`src/rtl/aes_pkg.sv`:
```
// Shared definitions for the AES-128 input stage.
// Holds the block-size constants, the loader state encoding and a helper
// that sizes the byte counter for a given block width.
package aes_pkg;

   localparam int AES_BLOCK_W     = 128;
   localparam int AES_BLOCK_BYTES = AES_BLOCK_W / 8;

   typedef enum logic [1:0] {
      LOAD_KEY = 2'd0,
      LOAD_PT  = 2'd1,
      PRESENT  = 2'd2
   } loader_state_t;

   // A one-byte block would give a zero-width counter; keep at least one bit.
   function automatic int cnt_width(input int block_w);
      int bytes;
      bytes = block_w / 8;
      return (bytes > 1) ? $clog2(bytes) : 1;
   endfunction

   localparam int AES_CNT_W = cnt_width(AES_BLOCK_W);

endpackage

```
`src/rtl/aes_byte_shifter.sv`:
```
// Byte-wide shift register used to assemble a key or a plaintext block.
// Each enabled cycle shifts the register left by one byte and inserts
// byte_in at the least-significant byte, so the first byte of a block ends
// up in the most-significant byte once BLOCK_W/8 bytes have been shifted in.
// Ports:
//   clk      - clock, rising edge
//   rst      - synchronous active-high reset, clears the register
//   shift_en - shift one byte in this cycle
//   byte_in  - byte to insert at the low end
//   data_out - current register contents
module aes_byte_shifter
   import aes_pkg::*;
#(
   parameter int BLOCK_W = AES_BLOCK_W
) (
   input  logic               clk,
   input  logic               rst,
   input  logic               shift_en,
   input  logic [7:0]         byte_in,
   output logic [BLOCK_W-1:0] data_out
);

   localparam int NBYTES = BLOCK_W / 8;

   logic [BLOCK_W-1:0] data_reg;
   logic [BLOCK_W-1:0] data_next;

   // Every byte lane takes the lane below it; lane 0 takes the new byte.
   genvar gi;
   generate
      for (gi = 0; gi < NBYTES; gi++) begin : g_lane
         if (gi == 0) begin : g_first
            assign data_next[7:0] = byte_in;
         end else begin : g_rest
            assign data_next[gi*8 +: 8] = data_reg[(gi-1)*8 +: 8];
         end
      end
   endgenerate

   always_ff @(posedge clk) begin
      if (rst) begin
         data_reg <= '0;
      end else if (shift_en) begin
         data_reg <= data_next;
      end
   end

   assign data_out = data_reg;

endmodule

```
`src/rtl/aes_block_loader.sv`:
```
// Input stage for the AES-128 core: collects a key and a plaintext from a
// byte stream (valid/ready) and presents the pair over out_valid/out_ready.
// The key may be kept for the next block so only plaintext is re-sent.
// Ports:
//   clk, rst              - clock and synchronous active-high reset
//   in_data/in_valid/in_ready - byte stream handshake
//   flush                 - abort the current assembly, restart at key byte 0
//   keep_key              - sampled at the output handshake; reuse the key
//   key_out/plaintext_out - assembled pair
//   out_valid/out_ready   - output handshake
//   loading_key           - high while the key is being collected
module aes_block_loader
   import aes_pkg::*;
#(
   parameter int BLOCK_W     = AES_BLOCK_W,
   parameter bit KEEP_KEY_EN = 1'b1
) (
   input  logic               clk,
   input  logic               rst,
   input  logic [7:0]         in_data,
   input  logic               in_valid,
   output logic               in_ready,
   input  logic               flush,
   input  logic               keep_key,
   output logic [BLOCK_W-1:0] key_out,
   output logic [BLOCK_W-1:0] plaintext_out,
   output logic               out_valid,
   input  logic               out_ready,
   output logic               loading_key
);

   localparam int NBYTES = BLOCK_W / 8;
   localparam int CNT_W  = cnt_width(BLOCK_W);

   loader_state_t    state_reg, state_next;
   logic [CNT_W-1:0] cnt_reg, cnt_next;
   logic             out_valid_reg, out_valid_next;
   logic             key_shift, pt_shift;
   logic             accept;
   logic             last_byte;

   // flush and rst both block acceptance so a byte offered in that cycle is
   // unambiguously dropped rather than half-counted.
   assign in_ready  = ((state_reg == LOAD_KEY) || (state_reg == LOAD_PT)) && !rst && !flush;
   assign accept    = in_valid && in_ready;
   assign last_byte = (cnt_reg == CNT_W'(NBYTES - 1));

   always_ff @(posedge clk) begin
      if (rst) begin
         state_reg     <= LOAD_KEY;
         cnt_reg       <= '0;
         out_valid_reg <= 1'b0;
      end else begin
         state_reg     <= state_next;
         cnt_reg       <= cnt_next;
         out_valid_reg <= out_valid_next;
      end
   end

   always_comb begin
      state_next     = state_reg;
      cnt_next       = cnt_reg;
      out_valid_next = out_valid_reg;
      key_shift      = 1'b0;
      pt_shift       = 1'b0;
      if (flush) begin
         state_next     = LOAD_KEY;
         cnt_next       = '0;
         out_valid_next = 1'b0;
      end else begin
         case (state_reg)
            LOAD_KEY: begin
               if (accept) begin
                  key_shift = 1'b1;
                  if (last_byte) begin
                     cnt_next   = '0;
                     state_next = LOAD_PT;
                  end else begin
                     cnt_next = cnt_reg + CNT_W'(1);
                  end
               end
            end
            LOAD_PT: begin
               if (accept) begin
                  pt_shift = 1'b1;
                  if (last_byte) begin
                     cnt_next       = '0;
                     state_next     = PRESENT;
                     out_valid_next = 1'b1;
                  end else begin
                     cnt_next = cnt_reg + CNT_W'(1);
                  end
               end
            end
            PRESENT: begin
               if (out_valid_reg && out_ready) begin
                  out_valid_next = 1'b0;
                  state_next     = (KEEP_KEY_EN && keep_key) ? LOAD_PT : LOAD_KEY;
               end
            end
            default: begin
               state_next = LOAD_KEY;
               cnt_next   = '0;
            end
         endcase
      end
   end

   aes_byte_shifter #(.BLOCK_W(BLOCK_W)) u_key_shifter (
      .clk      (clk),
      .rst      (rst),
      .shift_en (key_shift),
      .byte_in  (in_data),
      .data_out (key_out)
   );

   aes_byte_shifter #(.BLOCK_W(BLOCK_W)) u_pt_shifter (
      .clk      (clk),
      .rst      (rst),
      .shift_en (pt_shift),
      .byte_in  (in_data),
      .data_out (plaintext_out)
   );

   assign out_valid   = out_valid_reg;
   assign loading_key = (state_reg == LOAD_KEY);

endmodule

```
`config.mk`:
```
export PLATFORM = asap7
export DESIGN_NAME = aes_block_loader
export DESIGN_NICKNAME = d
export VERILOG_FILES = /design/src/rtl/aes_pkg.sv /design/src/rtl/aes_byte_shifter.sv /design/src/rtl/aes_block_loader.sv
export SDC_FILE = /design/constraint.sdc
export NUM_CORES = 1
export LEC_CHECK = 0
export BUFFER_PORTS_ARGS = -buffer_cell BUFx2_ASAP7_75t_R
export CAP_MARGIN = 15
export CORE_MARGIN = 1
export CORE_UTILIZATION = 45
export CORNER = BC
export CTS_CLUSTER_SIZE = 20
export DETAILED_ROUTE_END_ITERATION = 8
export MAX_ROUTING_LAYER = M5
export PLACE_DENSITY = 0.71
export SYNTH_ARGS = -nofsm -noshare
export SYNTH_HDL_FRONTEND = slang
export SYNTH_SLANG_ARGS = --single-unit
```
`constraint.sdc`:
```
# times in ps, capacitances in fF
create_clock -name clk -period 200 [get_ports clk]
set_input_delay 10 -clock clk [delete_from_list [all_inputs] [get_ports clk]]
set_output_delay 10 -clock clk [all_outputs]
set_load 2 [all_outputs]
```
==> flow_metrics.py, run 1 <==
metrics = {
    "synthesis": {
        "synth.distinct_cells": 27,
        "synthCells": 1167,
        "synth_flop_cell": "DFFHQNx1",
        "yosys_register_bits": 263,
        "syn-cell-area_um2": 153,
        "postSynthAreaPerCell_um2": 0.131,
        "seq_area_frac_synth_pct": 50.1,
        "yosys_warnings": 1,
        "async_flop_share_pct": 0,
        "synthesis.nets": 1181,
    },
    "floorplanning": {
        "core_um2": 338,
        "die-area_um2": 418,
        "die_h_um": 20.4,
        "ios": 273,
        "initial_core_util_pct": 45.3,
        "num_rows": 68,
        "die-width_um": 20.4,
    },
    "detailed_routing": {
        "wl_um": 3120,
        "detail-route-antenna-nets": 0,
        "avgRoutedWirePerCell_um": 1.91,
        "via_per_inst": 6.51,
        "first_pass_iters": 4,
        "drc": 0,
        "first_iter_violations": 386,
        "vias": 10610,
    },
    "clocking": {
        "cts-htree-levels": 1,
        "cts-resized-gates": 0,
        "cts-buffers-inserted": 30,
        "cts_tree": "built",
        "cts-root-buf": "BUFx4",
        "clock_sinks": 263,
        "clockBufferDepth": 3,
        "clk_latency_ps": 74,
        "path_clk_slew_ps": 13,
    },
    "sta": {
        "timing.fmax_ghz": 5.40,
        "worst_slew_pin_slew_ps": 119,
        "post-route-min-period_ps": 185,
        "setup_viol": 0,
        "finalCritPeriodShare_pct": 92.6,
        "rsz0062_at_grt": "false",
        "slew_viol_final": 0,
        "finalClockSkew_ps": 3.83,
        "maxSlewHeadroom_pct": 62.8,
        "tns_ps": 0,
        "finalHoldViolCount": 0,
        "worst_slack_ps": 14.8,
    },
    "setup_path": {
        "critical-path-slowest-cell": "DFFHQNx1",
        "worstPathCellList": "INVx1 > AND4x2 > BUFx24 > NAND2x1 > OA211x2",
        "max_stage_delay_ps": 44,
        "end_kind": "flip-flop",
        "arrival_ps": 256,
        "critical_path.endpoint": "u_pt_shifter.data_out[37]$_SDFFE_PP0P_",
        "cp.required_ps": 271,
        "crit_fanout": 73,
        "reg2reg_slack_ps": 15,
        "r2r_start": "state_reg[0]$_SDFFE_PP0P_",
        "rr_endpoint": "u_pt_shifter.data_out[37]$_SDFFE_PP0P_",
        "critPathLaunchType": "flip-flop",
        "cp_num_buf_inv": 2,
        "startpoint": "state_reg[0]$_SDFFE_PP0P_",
        "worstSetupPathType": "flip-flop to flip-flop",
        "critPathTopFamily": "simple AND/OR/NAND/NOR gates",
        "cp.depth": 5,
        "ff2ff_path_depth": 5,
    },
    "worst_hold_path": {
        "hp-start": "out_ready",
        "hold_class": "input pin to flip-flop",
    },
    "run_status": {
        "status": "finished clean",
    },
    "global_route": {
        "grt_max_degree": 76,
        "grtUsageTotal_pct": 11.3,
        "grt_overflow_total": 0,
        "grt_pass1_vias": 9721,
        "grt_first_pass_wirelength_um": 4770,
    },
    "placed_design": {
        "hpwl_um": 2230,
        "port_buffers": 272,
        "pre_cts_ws_ps": 13.1,
        "finalWeightedCongestion": 0.607,
    },
    "layout": {
        "area_growth_pct": 20.8,
        "diodes": 0,
        "nNetsFinal": 1485,
        "nFillCells": 1672,
        "drive_gt1_share_pct": 47.0,
        "final_util_pct": 54.8,
    },
    "pwr": {
        "swShare_pct": 21.8,
        "p_per_area_nw_per_um2": 22300,
        "pwr-share-clk_pct": 42.6,
        "leakagePower_nw": 134,
        "seqPwrFrac_pct": 50.4,
        "comb_power_share_pct": 7.0,
        "switchingPower_mw": 0.900,
        "peakVddDrop_uv": 5980,
        "internal_power_mw": 3.23,
    },
    "run": {
        "cap_violations": 0,
    },
}
## worst min path at each step
| stage | depth (start not counted) | endpoint | slack (ps) |
|---|---|---|---|
| 2_1_floorplan | 3 | state_reg[1]$_SDFFE_PP0P_ | 20 |
| 3_3_place_gp | 3 | out_valid$_SDFFE_PP0P_ | 34 |
| 3_5_place_dp | 3 | out_valid$_SDFFE_PP0P_ | 35 |
| 4_1_cts | 5 | cnt_reg[0]$_SDFFE_PP0P_ | 0.3 |
| 5_1_grt | 8 | state_reg[1]$_SDFFE_PP0P_ | 2 |
| 6_report | 8 | state_reg[1]$_SDFFE_PP0P_ | 6 |
## synth_stat cells, types with 3 or more instances
cell type | instances | area share (%)
OR3x1 | 3 | 0.17
OA211x2 | 256 | 19
BUFx4f | 12 | 0.91
DFFHQNx1 | 263 | 50
BUFx12f | 7 | 1.2
AND2x2 | 7 | 0.40
NAND2x1 | 243 | 14
BUFx2 | 47 | 2.2
AND3x1 | 3 | 0.17
INVx1 | 266 | 7.6
AO21x1 | 4 | 0.23
BUFx3 | 19 | 1.1
OR2x2 | 18 | 1.0
AND4x1 | 3 | 0.20
## layer usage
metal / share of wire, % / vias up / wire [um] / global-route usage (%)
M1: - / 4326 / - / -
M2: 36 / 5498 / 1130 / 18.4
M3: 48 / 587 / 1500 / 17.9
M4: 11 / 199 / 340 / 3.96
M5: 4.7 / 0 / 148 / 2.22
M6: 0 / 0 / 0 / -
M7: 0 / - / 0 / -
## area by class of cell
type / count / area [um2] / area share (%)
Timing Repair Buffer: 358 / 28.0 / 15.1
Multi-Input combinational cell: 552 / 56.4 / 30.5
Clock inverter: 1 / 0.0729 / 0.0394
Inverter: 266 / 11.7 / 6.30
Sequential cell: 263 / 76.7 / 41.4
Tap cell: 136 / 3.97 / 2.14
Clock buffer: 53 / 8.28 / 4.47
## what timing repair did
action	in CTS	in global routing
hold endpoints to repair	43	1
setup buffers	0	0
hold buffers	53	1
## power by group through the flow
stage | sequential (mW) | clock [mW] | combinational (mW)
2_1_floorplan | 2.14 | 0 | 0.206
3_3_place_gp | 2.14 | 0 | 0.271
3_5_place_dp | 2.15 | 0 | 0.272
4_1_cts | 2.08 | 1.77 | 0.290
5_1_grt | 2.08 | 1.83 | 0.305
6_report | 2.08 | 1.76 | 0.290
## cell families (layout without fill, tap and decap cells)
kind of cell	Yosys count	count (layout)	share of synthesized area (%)
xor gates and xnor gates	1	1	0.105
AOI/OAI and AO/OA	269	269	20.5
buffers and inverters	352	678	13.1
and+or+nand+nor	282	282	16.2
DFF	263	263	50.1
## through the flow
step | hold WS, ps | instance area, um2 | power, mW | instances
6_report | 5.65 | 185 | 4.13 | 1629
5_1_grt | 1.71 | 185 | 4.22 | 1629
4_1_cts | 0.276 | 185 | 4.14 | 1628
3_5_place_dp | 34.5 | 173 | 2.42 | 1521
3_3_place_gp | 33.6 | 173 | 2.42 | 1521
2_1_floorplan | 19.6 | 153 | 2.35 | 1167
## placed cells by master, fill, tap and decap left out, types with 4 or more instances in the layout
master / count
AND2x2: 7
AO21x1: 4
BUFx12: 7
BUFx2: 333
BUFx3: 12
BUFx4f: 8
BUFx6f: 19
BUFx8: 28
DFFHQNx1: 263
INVx1: 265
NAND2x1: 243
OA211x2: 256
OR2x2: 18
## worst register-to-register path, delay by kind of cell, from the launching register on
kind                   cells  stage delay (ps)
AO/OA/AOI/OAI              1               27
buffers and inverters      2               44
flip-flops                 1               44
AND/OR/NAND/NOR            2               67
Power figures use the tool's default switching activity.
==> inputs of run 2 (changes only) <==
--- a/config.mk
+++ b/config.mk
@@ -13,7 +13,7 @@
 export CTS_CLUSTER_SIZE = 20
 export DETAILED_ROUTE_END_ITERATION = 8
 export MAX_ROUTING_LAYER = M5
-export PLACE_DENSITY = 0.71
+export PLACE_DENSITY = 0.79
 export SYNTH_ARGS = -nofsm -noshare
 export SYNTH_HDL_FRONTEND = slang
 export SYNTH_SLANG_ARGS = --single-unit
==> constraint.sdc (replaced) <==
# times in ps, capacitances in fF
create_clock -name clk -period 200 [get_ports clk]
set_input_delay 60 -clock clk [delete_from_list [all_inputs] [get_ports clk]]
set_output_delay 60 -clock clk [all_outputs]
set_load 2 [all_outputs]
==> flow_metrics.py, run 2 (synthesis results as in run 1) <==
metrics = {
    "pwr": {
        "swShare_pct": 22.2,
        "seqPwrFrac_pct": 48.0,
        "pwr-share-clk_pct": 42.3,
        "leakagePower_nw": 199,
        "p_per_area_nw_per_um2": 19200,
        "comb_power_share_pct": 9.8,
        "peakVddDrop_uv": 5480,
        "switchingPower_mw": 0.962,
        "internal_power_mw": 3.37,
    },
    "global_route": {
        "use_m2_pct": 19.6,
        "grt_max_degree": 53,
        "grt_first_pass_wirelength_um": 5610,
        "use_m3_pct": 23.5,
        "use_m4_pct": 3.28,
        "grt_overflow_total": 0,
        "grtUsageTotal_pct": 13.2,
        "grt_pass1_vias": 11695,
        "top_usage_layer": "M3",
    },
    "setup_path": {
        "end_kind": "primary output",
        "ff2ff_path_depth": 9,
        "worstSetupPathType": "flip-flop to primary output",
        "cp.required_ps": 140,
        "arrival_ps": 155,
        "critPathLaunchType": "flip-flop",
        "crit_fanout": 4,
    },
    "detailed_routing": {
        "wl_um": 4190,
        "first_pass_iters": 4,
        "drc": 0,
        "avgRoutedWirePerCell_um": 2.10,
        "detail-route-antenna-nets": 0,
        "first_iter_violations": 308,
        "via_per_inst": 6.49,
        "vias": 12928,
    },
    "layout": {
        "layout_commonest_cell": "BUFx3",
        "nNetsFinal": 1846,
        "instances_no_fill": 1992,
        "diodes": 0,
        "finalInstanceArea_um2": 226,
        "drive_gt1_share_pct": 58.1,
        "final_cell_mix": "652 x BUFx3, 261 x DFFHQNx1, 256 x INVx1, 256 x OA211x2, 240 x NAND2x1",
        "area_growth_pct": 47.3,
        "final_util_pct": 66.8,
    },
    "sta": {
        "post-route-min-period_ps": 215,
        "worst_slack_ps": -15.2,
        "finalHoldViolCount": 0,
        "worst_slew_pin_slew_ps": 49.8,
        "setup_viol": 265,
        "timing.fmax_ghz": 4.65,
        "rsz0062_at_grt": "true",
        "finalClockSkew_ps": 6.13,
        "tns_ps": -767,
        "maxSlewHeadroom_pct": 84.4,
        "finalCritPeriodShare_pct": 108,
        "slew_viol_final": 0,
    },
    "placed_design": {
        "port_buffers": 272,
        "pre_cts_ws_ps": -9.56,
        "placed_area_um2": 176,
        "finalWeightedCongestion": 0.629,
        "placedCellCount": 1547,
        "hpwl_um": 2370,
    },
    "clocking": {
        "path_clk_slew_ps": 14,
        "clock_sinks": 263,
        "clockBufferDepth": 3,
        "cts-htree-levels": 1,
        "cts-root-buf": "BUFx4",
        "cts_tree": "built",
        "cts-buffers-inserted": 30,
        "clk_latency_ps": 77,
    },
    "run_status": {
        "violations": "negative setup slack",
        "status": "complete, but fails checks",
    },
    "run": {
        "cap_violations": 0,
    },
    "worst_hold_path": {
        "hold_depth": 3,
        "hold_class": "input pin to flip-flop",
    },
    "floorplanning": {
        "num_rows": 68,
        "die-area_um2": 418,
        "initial_core_util_pct": 45.3,
        "ios": 273,
        "core_um2": 338,
        "die_h_um": 20.4,
        "die-width_um": 20.4,
    },
}
[run 2: cell types whose count changed in the layout (fill, tap and decap cells not counted), moves of 7 or more]
cell / delta
BUFx12f: +7
BUFx3: +640
BUFx4f: +7
BUFx6f: +21
INVx1: -9
BUFx2: -315
INVx2: +8
[run 2: layer usage]
| metal | wire length, um | part of all wire (%) |
|---|---|---|
| M7 | 0 | 0 |
| M6 | 0 | 0 |
| M5 | 203 | 4.8 |
| M4 | 401 | 9.6 |
| M3 | 2270 | 54 |
| M2 | 1320 | 31 |
[run 2: path summary, 6_finish.rpt]
kind,startpoint,slack (ps),endpoint
setup / recovery,state_reg[1]$_SDFFE_PP0P_,-15,in_ready
hold / removal,out_ready,7,out_valid$_SDFFE_PP0P_
hold reg to reg,out_valid$_SDFFE_PP0P_,50,out_valid$_SDFFE_PP0P_
setup reg to reg,state_reg[0]$_SDFFE_PP0P_,-9,u_pt_shifter.data_out[67]$_SDFFE_PP0P_
[run 2: through the flow]
stage          hold slack, ps  power (mW)
2_1_floorplan            45.8        2.35
3_3_place_gp             47.1        2.43
3_5_place_dp             48.6        2.43
4_1_cts                  4.16        4.29
5_1_grt                  1.03        4.41
6_report                 6.50        4.33
[run 2: critical path: stages (launching register included)]
cell      delay (ps)
DFFHQNx2          49
AND2x4            18
BUFx6f            12
[run 2: cell type report]
| type | instances | area (um2) |
|---|---|---|
| repair buffers | 719 | 67.5 |
| clock buffers | 54 | 8.57 |
| flip-flops and latches | 263 | 76.7 |
| well taps | 136 | 3.97 |
| inverters | 266 | 11.8 |
| multi-input cells | 552 | 56.7 |
| fillers | 1353 | 112 |
| clock inverters | 2 | 0.394 |
[run 2: power groups by stage]
| stage | Combinational (mW) | Sequential [mW] | Clock, mW |
|---|---|---|---|
| finish | 0.423 | 2.08 | 1.83 |
| global route | 0.438 | 2.08 | 1.90 |
| CTS | 0.385 | 2.08 | 1.83 |
| detailed placement | 0.290 | 2.15 | 0 |
| global placement | 0.287 | 2.15 | 0 |
| floorplan | 0.206 | 2.14 | 0 |
[run 2: what timing repair did]
action	4_1_cts	5_1_grt
gates cloned	0	13
setup buffers	260	117
pin swaps	0	3
hold buffers	0	0
resized for setup	256	66
endpoints found under the setup margin	248	294
==> inputs of run 3 (changes only) <==
--- a/config.mk
+++ b/config.mk
@@ -5,6 +5,7 @@
 export SDC_FILE = /design/constraint.sdc
 export NUM_CORES = 1
 export LEC_CHECK = 0
+export ABC_AREA = 1
 export BUFFER_PORTS_ARGS = -buffer_cell BUFx2_ASAP7_75t_R
 export CAP_MARGIN = 15
 export CORE_MARGIN = 1
==> flow_metrics.py, run 3 <==
metrics = {
    "pwr": {
        "leakagePower_nw": 216,
        "switchingPower_mw": 1.08,
        "comb_power_share_pct": 14.2,
        "p_per_area_nw_per_um2": 16500,
        "seqPwrFrac_pct": 48.3,
        "peakVddDrop_uv": 5850,
        "swShare_pct": 25.0,
        "pwr-share-clk_pct": 37.5,
        "internal_power_mw": 3.23,
    },
    "detailed_routing": {
        "first_pass_iters": 4,
        "avgRoutedWirePerCell_um": 2.24,
        "wl_um": 5230,
        "first_iter_violations": 165,
        "detail-route-antenna-nets": 0,
        "drc": 0,
        "via_per_inst": 6.44,
        "vias": 14990,
    },
    "synthesis": {
        "seq_area_frac_synth_pct": 47.8,
        "yosysMostFrequentCell": "INVx1",
        "yosys_warnings": 1,
        "postSynthAreaPerCell_um2": 0.136,
        "async_flop_share_pct": 0,
        "synth.distinct_cells": 18,
        "yosys_register_bits": 263,
        "synth_area_leaders": "DFFHQNx1 48%, AOI21x1 19%, OAI21x1 19%",
        "synthCells": 1177,
        "synth_flop_cell": "DFFHQNx1",
        "synthesis.nets": 1191,
        "synth_top_area_share_pct": 47.8,
        "syn-cell-area_um2": 160,
        "synth_top_cells_by_count": "274 x INVx1, 263 x DFFHQNx1, 262 x AOI21x1, 262 x OAI21x1, 39 x BUFx2",
        "yosysTopAreaCell": "DFFHQNx1",
    },
    "sta": {
        "worst_slack_ps": -23.7,
        "finalClockSkew_ps": 6.89,
        "worst_hold_slack_ps": 7.06,
        "finalCritPeriodShare_pct": 112,
        "timing.fmax_ghz": 4.47,
        "setup_viol": 246,
        "rsz0062_at_grt": "true",
        "finalHoldViolCount": 0,
        "post-route-min-period_ps": 224,
        "slew_viol_final": 0,
        "worst_slew_pin_slew_ps": 90.9,
        "maxSlewHeadroom_pct": 71.6,
    },
    "run_status": {
        "violations": "negative setup slack",
        "status": "complete, but fails checks",
    },
    "clocking": {
        "cts_tree": "built",
        "clockBufferDepth": 3,
        "cts-htree-levels": 1,
        "clk_latency_ps": 77,
        "clock_sinks": 263,
        "path_clk_slew_ps": 12,
        "cts-buffers-inserted": 30,
        "cts-root-buf": "BUFx4",
    },
    "layout": {
        "nFillCells": 1083,
        "finalInstanceArea_um2": 262,
        "area_growth_pct": 63.3,
        "diodes": 0,
        "instances_no_fill": 2329,
        "nNetsFinal": 2187,
        "drive_gt1_share_pct": 55.7,
        "final_cell_mix": "967 x BUFx3, 263 x DFFHQNx1, 262 x OAI21x1, 262 x AOI21x1, 166 x INVx1",
        "layout_commonest_cell": "BUFx3",
        "final_util_pct": 74.6,
    },
    "floorplanning": {
        "core_um2": 351,
        "die_h_um": 20.9,
        "die-area_um2": 436,
        "die-width_um": 20.9,
        "ios": 273,
        "num_rows": 69,
        "initial_core_util_pct": 45.7,
    },
    "setup_path": {
        "reg2reg_slack_ps": 16,
        "arrival_ps": 164,
        "critPathLaunchType": "flip-flop",
        "cp.required_ps": 140,
        "end_kind": "primary output",
        "crit_fanout": 4,
        "worstSetupPathType": "flip-flop to primary output",
    },
    "global_route": {
        "grt_max_degree": 54,
        "grt_pass1_vias": 13579,
        "grt_overflow_total": 0,
        "grt_first_pass_wirelength_um": 6850,
        "grtUsageTotal_pct": 15.6,
    },
    "placed_design": {
        "placedCellCount": 1591,
        "placed_area_um2": 188,
        "finalWeightedCongestion": 0.624,
        "port_buffers": 272,
        "hpwl_um": 2570,
        "pre_cts_ws_ps": -5.80,
    },
    "run": {
        "cap_violations": 0,
    },
    "worst_hold_path": {
        "hold_class": "input pin to flip-flop",
    },
}
[run 3: cell count changes in the layout (fill, tap and decap cells not counted), moves of 99 or more]
cell | previous run | this run
AOI21x1 | 2 | 262
BUFx3 | 652 | 967
OA211x2 | 256 | 0
INVx2 | 8 | 107
OAI21x1 | 1 | 262
NAND2x1 | 240 | 9
[run 3: final cells by class]
type / count / area, um2 / share of cell area, %
timing repair buffer: 1049 / 95.6 / 36.5
sequential: 263 / 76.7 / 29.3
multi-input combinational: 555 / 64.6 / 24.7
inverter: 274 / 13.6 / 5.18
clock buffer: 49 / 7.13 / 2.72
tap: 138 / 4.02 / 1.54
clock inverter: 1 / 0.321 / 0.122
[run 3: repair_timing]
action | in CTS | in global routing
hold buffers | 8 | 0
endpoints found under the hold margin | 16 | 0
resized for setup | 357 | 25
pin swaps | 2 | 1
setup buffers | 463 | 217
setup endpoints to repair | 259 | 259
[run 3: final timing paths]
path / cells past startpoint / start / to
worst max-delay path: 3 / state_reg[1]$_SDFFE_PP0P_ / in_ready
worst min-delay path: 4 / out_ready / out_valid$_SDFFE_PP0P_
worst max register to register: 9 / state_reg[1]$_SDFFE_PP0P_ / state_reg[0]$_SDFFE_PP0P_
worst min register to register: 2 / u_pt_shifter.data_out[76]$_SDFFE_PP0P_ / u_pt_shifter.data_out[84]$_SDFFE_PP0P_
[run 3: cell families after synthesis]
logic type | after synthesis | synth area share [%]
AOI/OAI and AO/OA | 528 | 38.4
buffers and inverters | 359 | 12.0
DFF | 263 | 47.8
and+or+nand+nor | 27 | 1.80
[run 3: worst max-delay path, cell delays in order, from the launching register on]
cell and delay [ps]:
DFFHQNx1 40, BUFx3 18, AND2x4 15, BUFx6f 11
[run 3: per-layer routing]
metal	wire length, um	vias to the layer above	part of all wire, %	track usage, %
M2	1560	8027	30	23.2
M5	237	0	4.5	3.67
M3	2930	998	56	27.5
M4	496	254	9.5	3.47
M6	0	0	0	-
M7	0	-	0	-
M1	-	5711	-	-
[run 3: power by group through the flow]
stage	clock network [mW]	registers [mW]	logic, mW
after floorplan	0	2.15	0.255
after global placement	0	2.15	0.367
after detailed placement	0	2.15	0.371
after CTS	1.59	2.08	0.533
after global routing	1.68	2.09	0.629
final	1.62	2.09	0.611
[run 3: metrics by stage]
stage | TNS, ps | power, mW
4_1_cts | -1433 | 4.21
3_5_place_dp | -434 | 2.52
5_1_grt | -2870 | 4.39
3_3_place_gp | -195 | 2.52
6_report | -1133 | 4.32
2_1_floorplan | 0 | 2.40
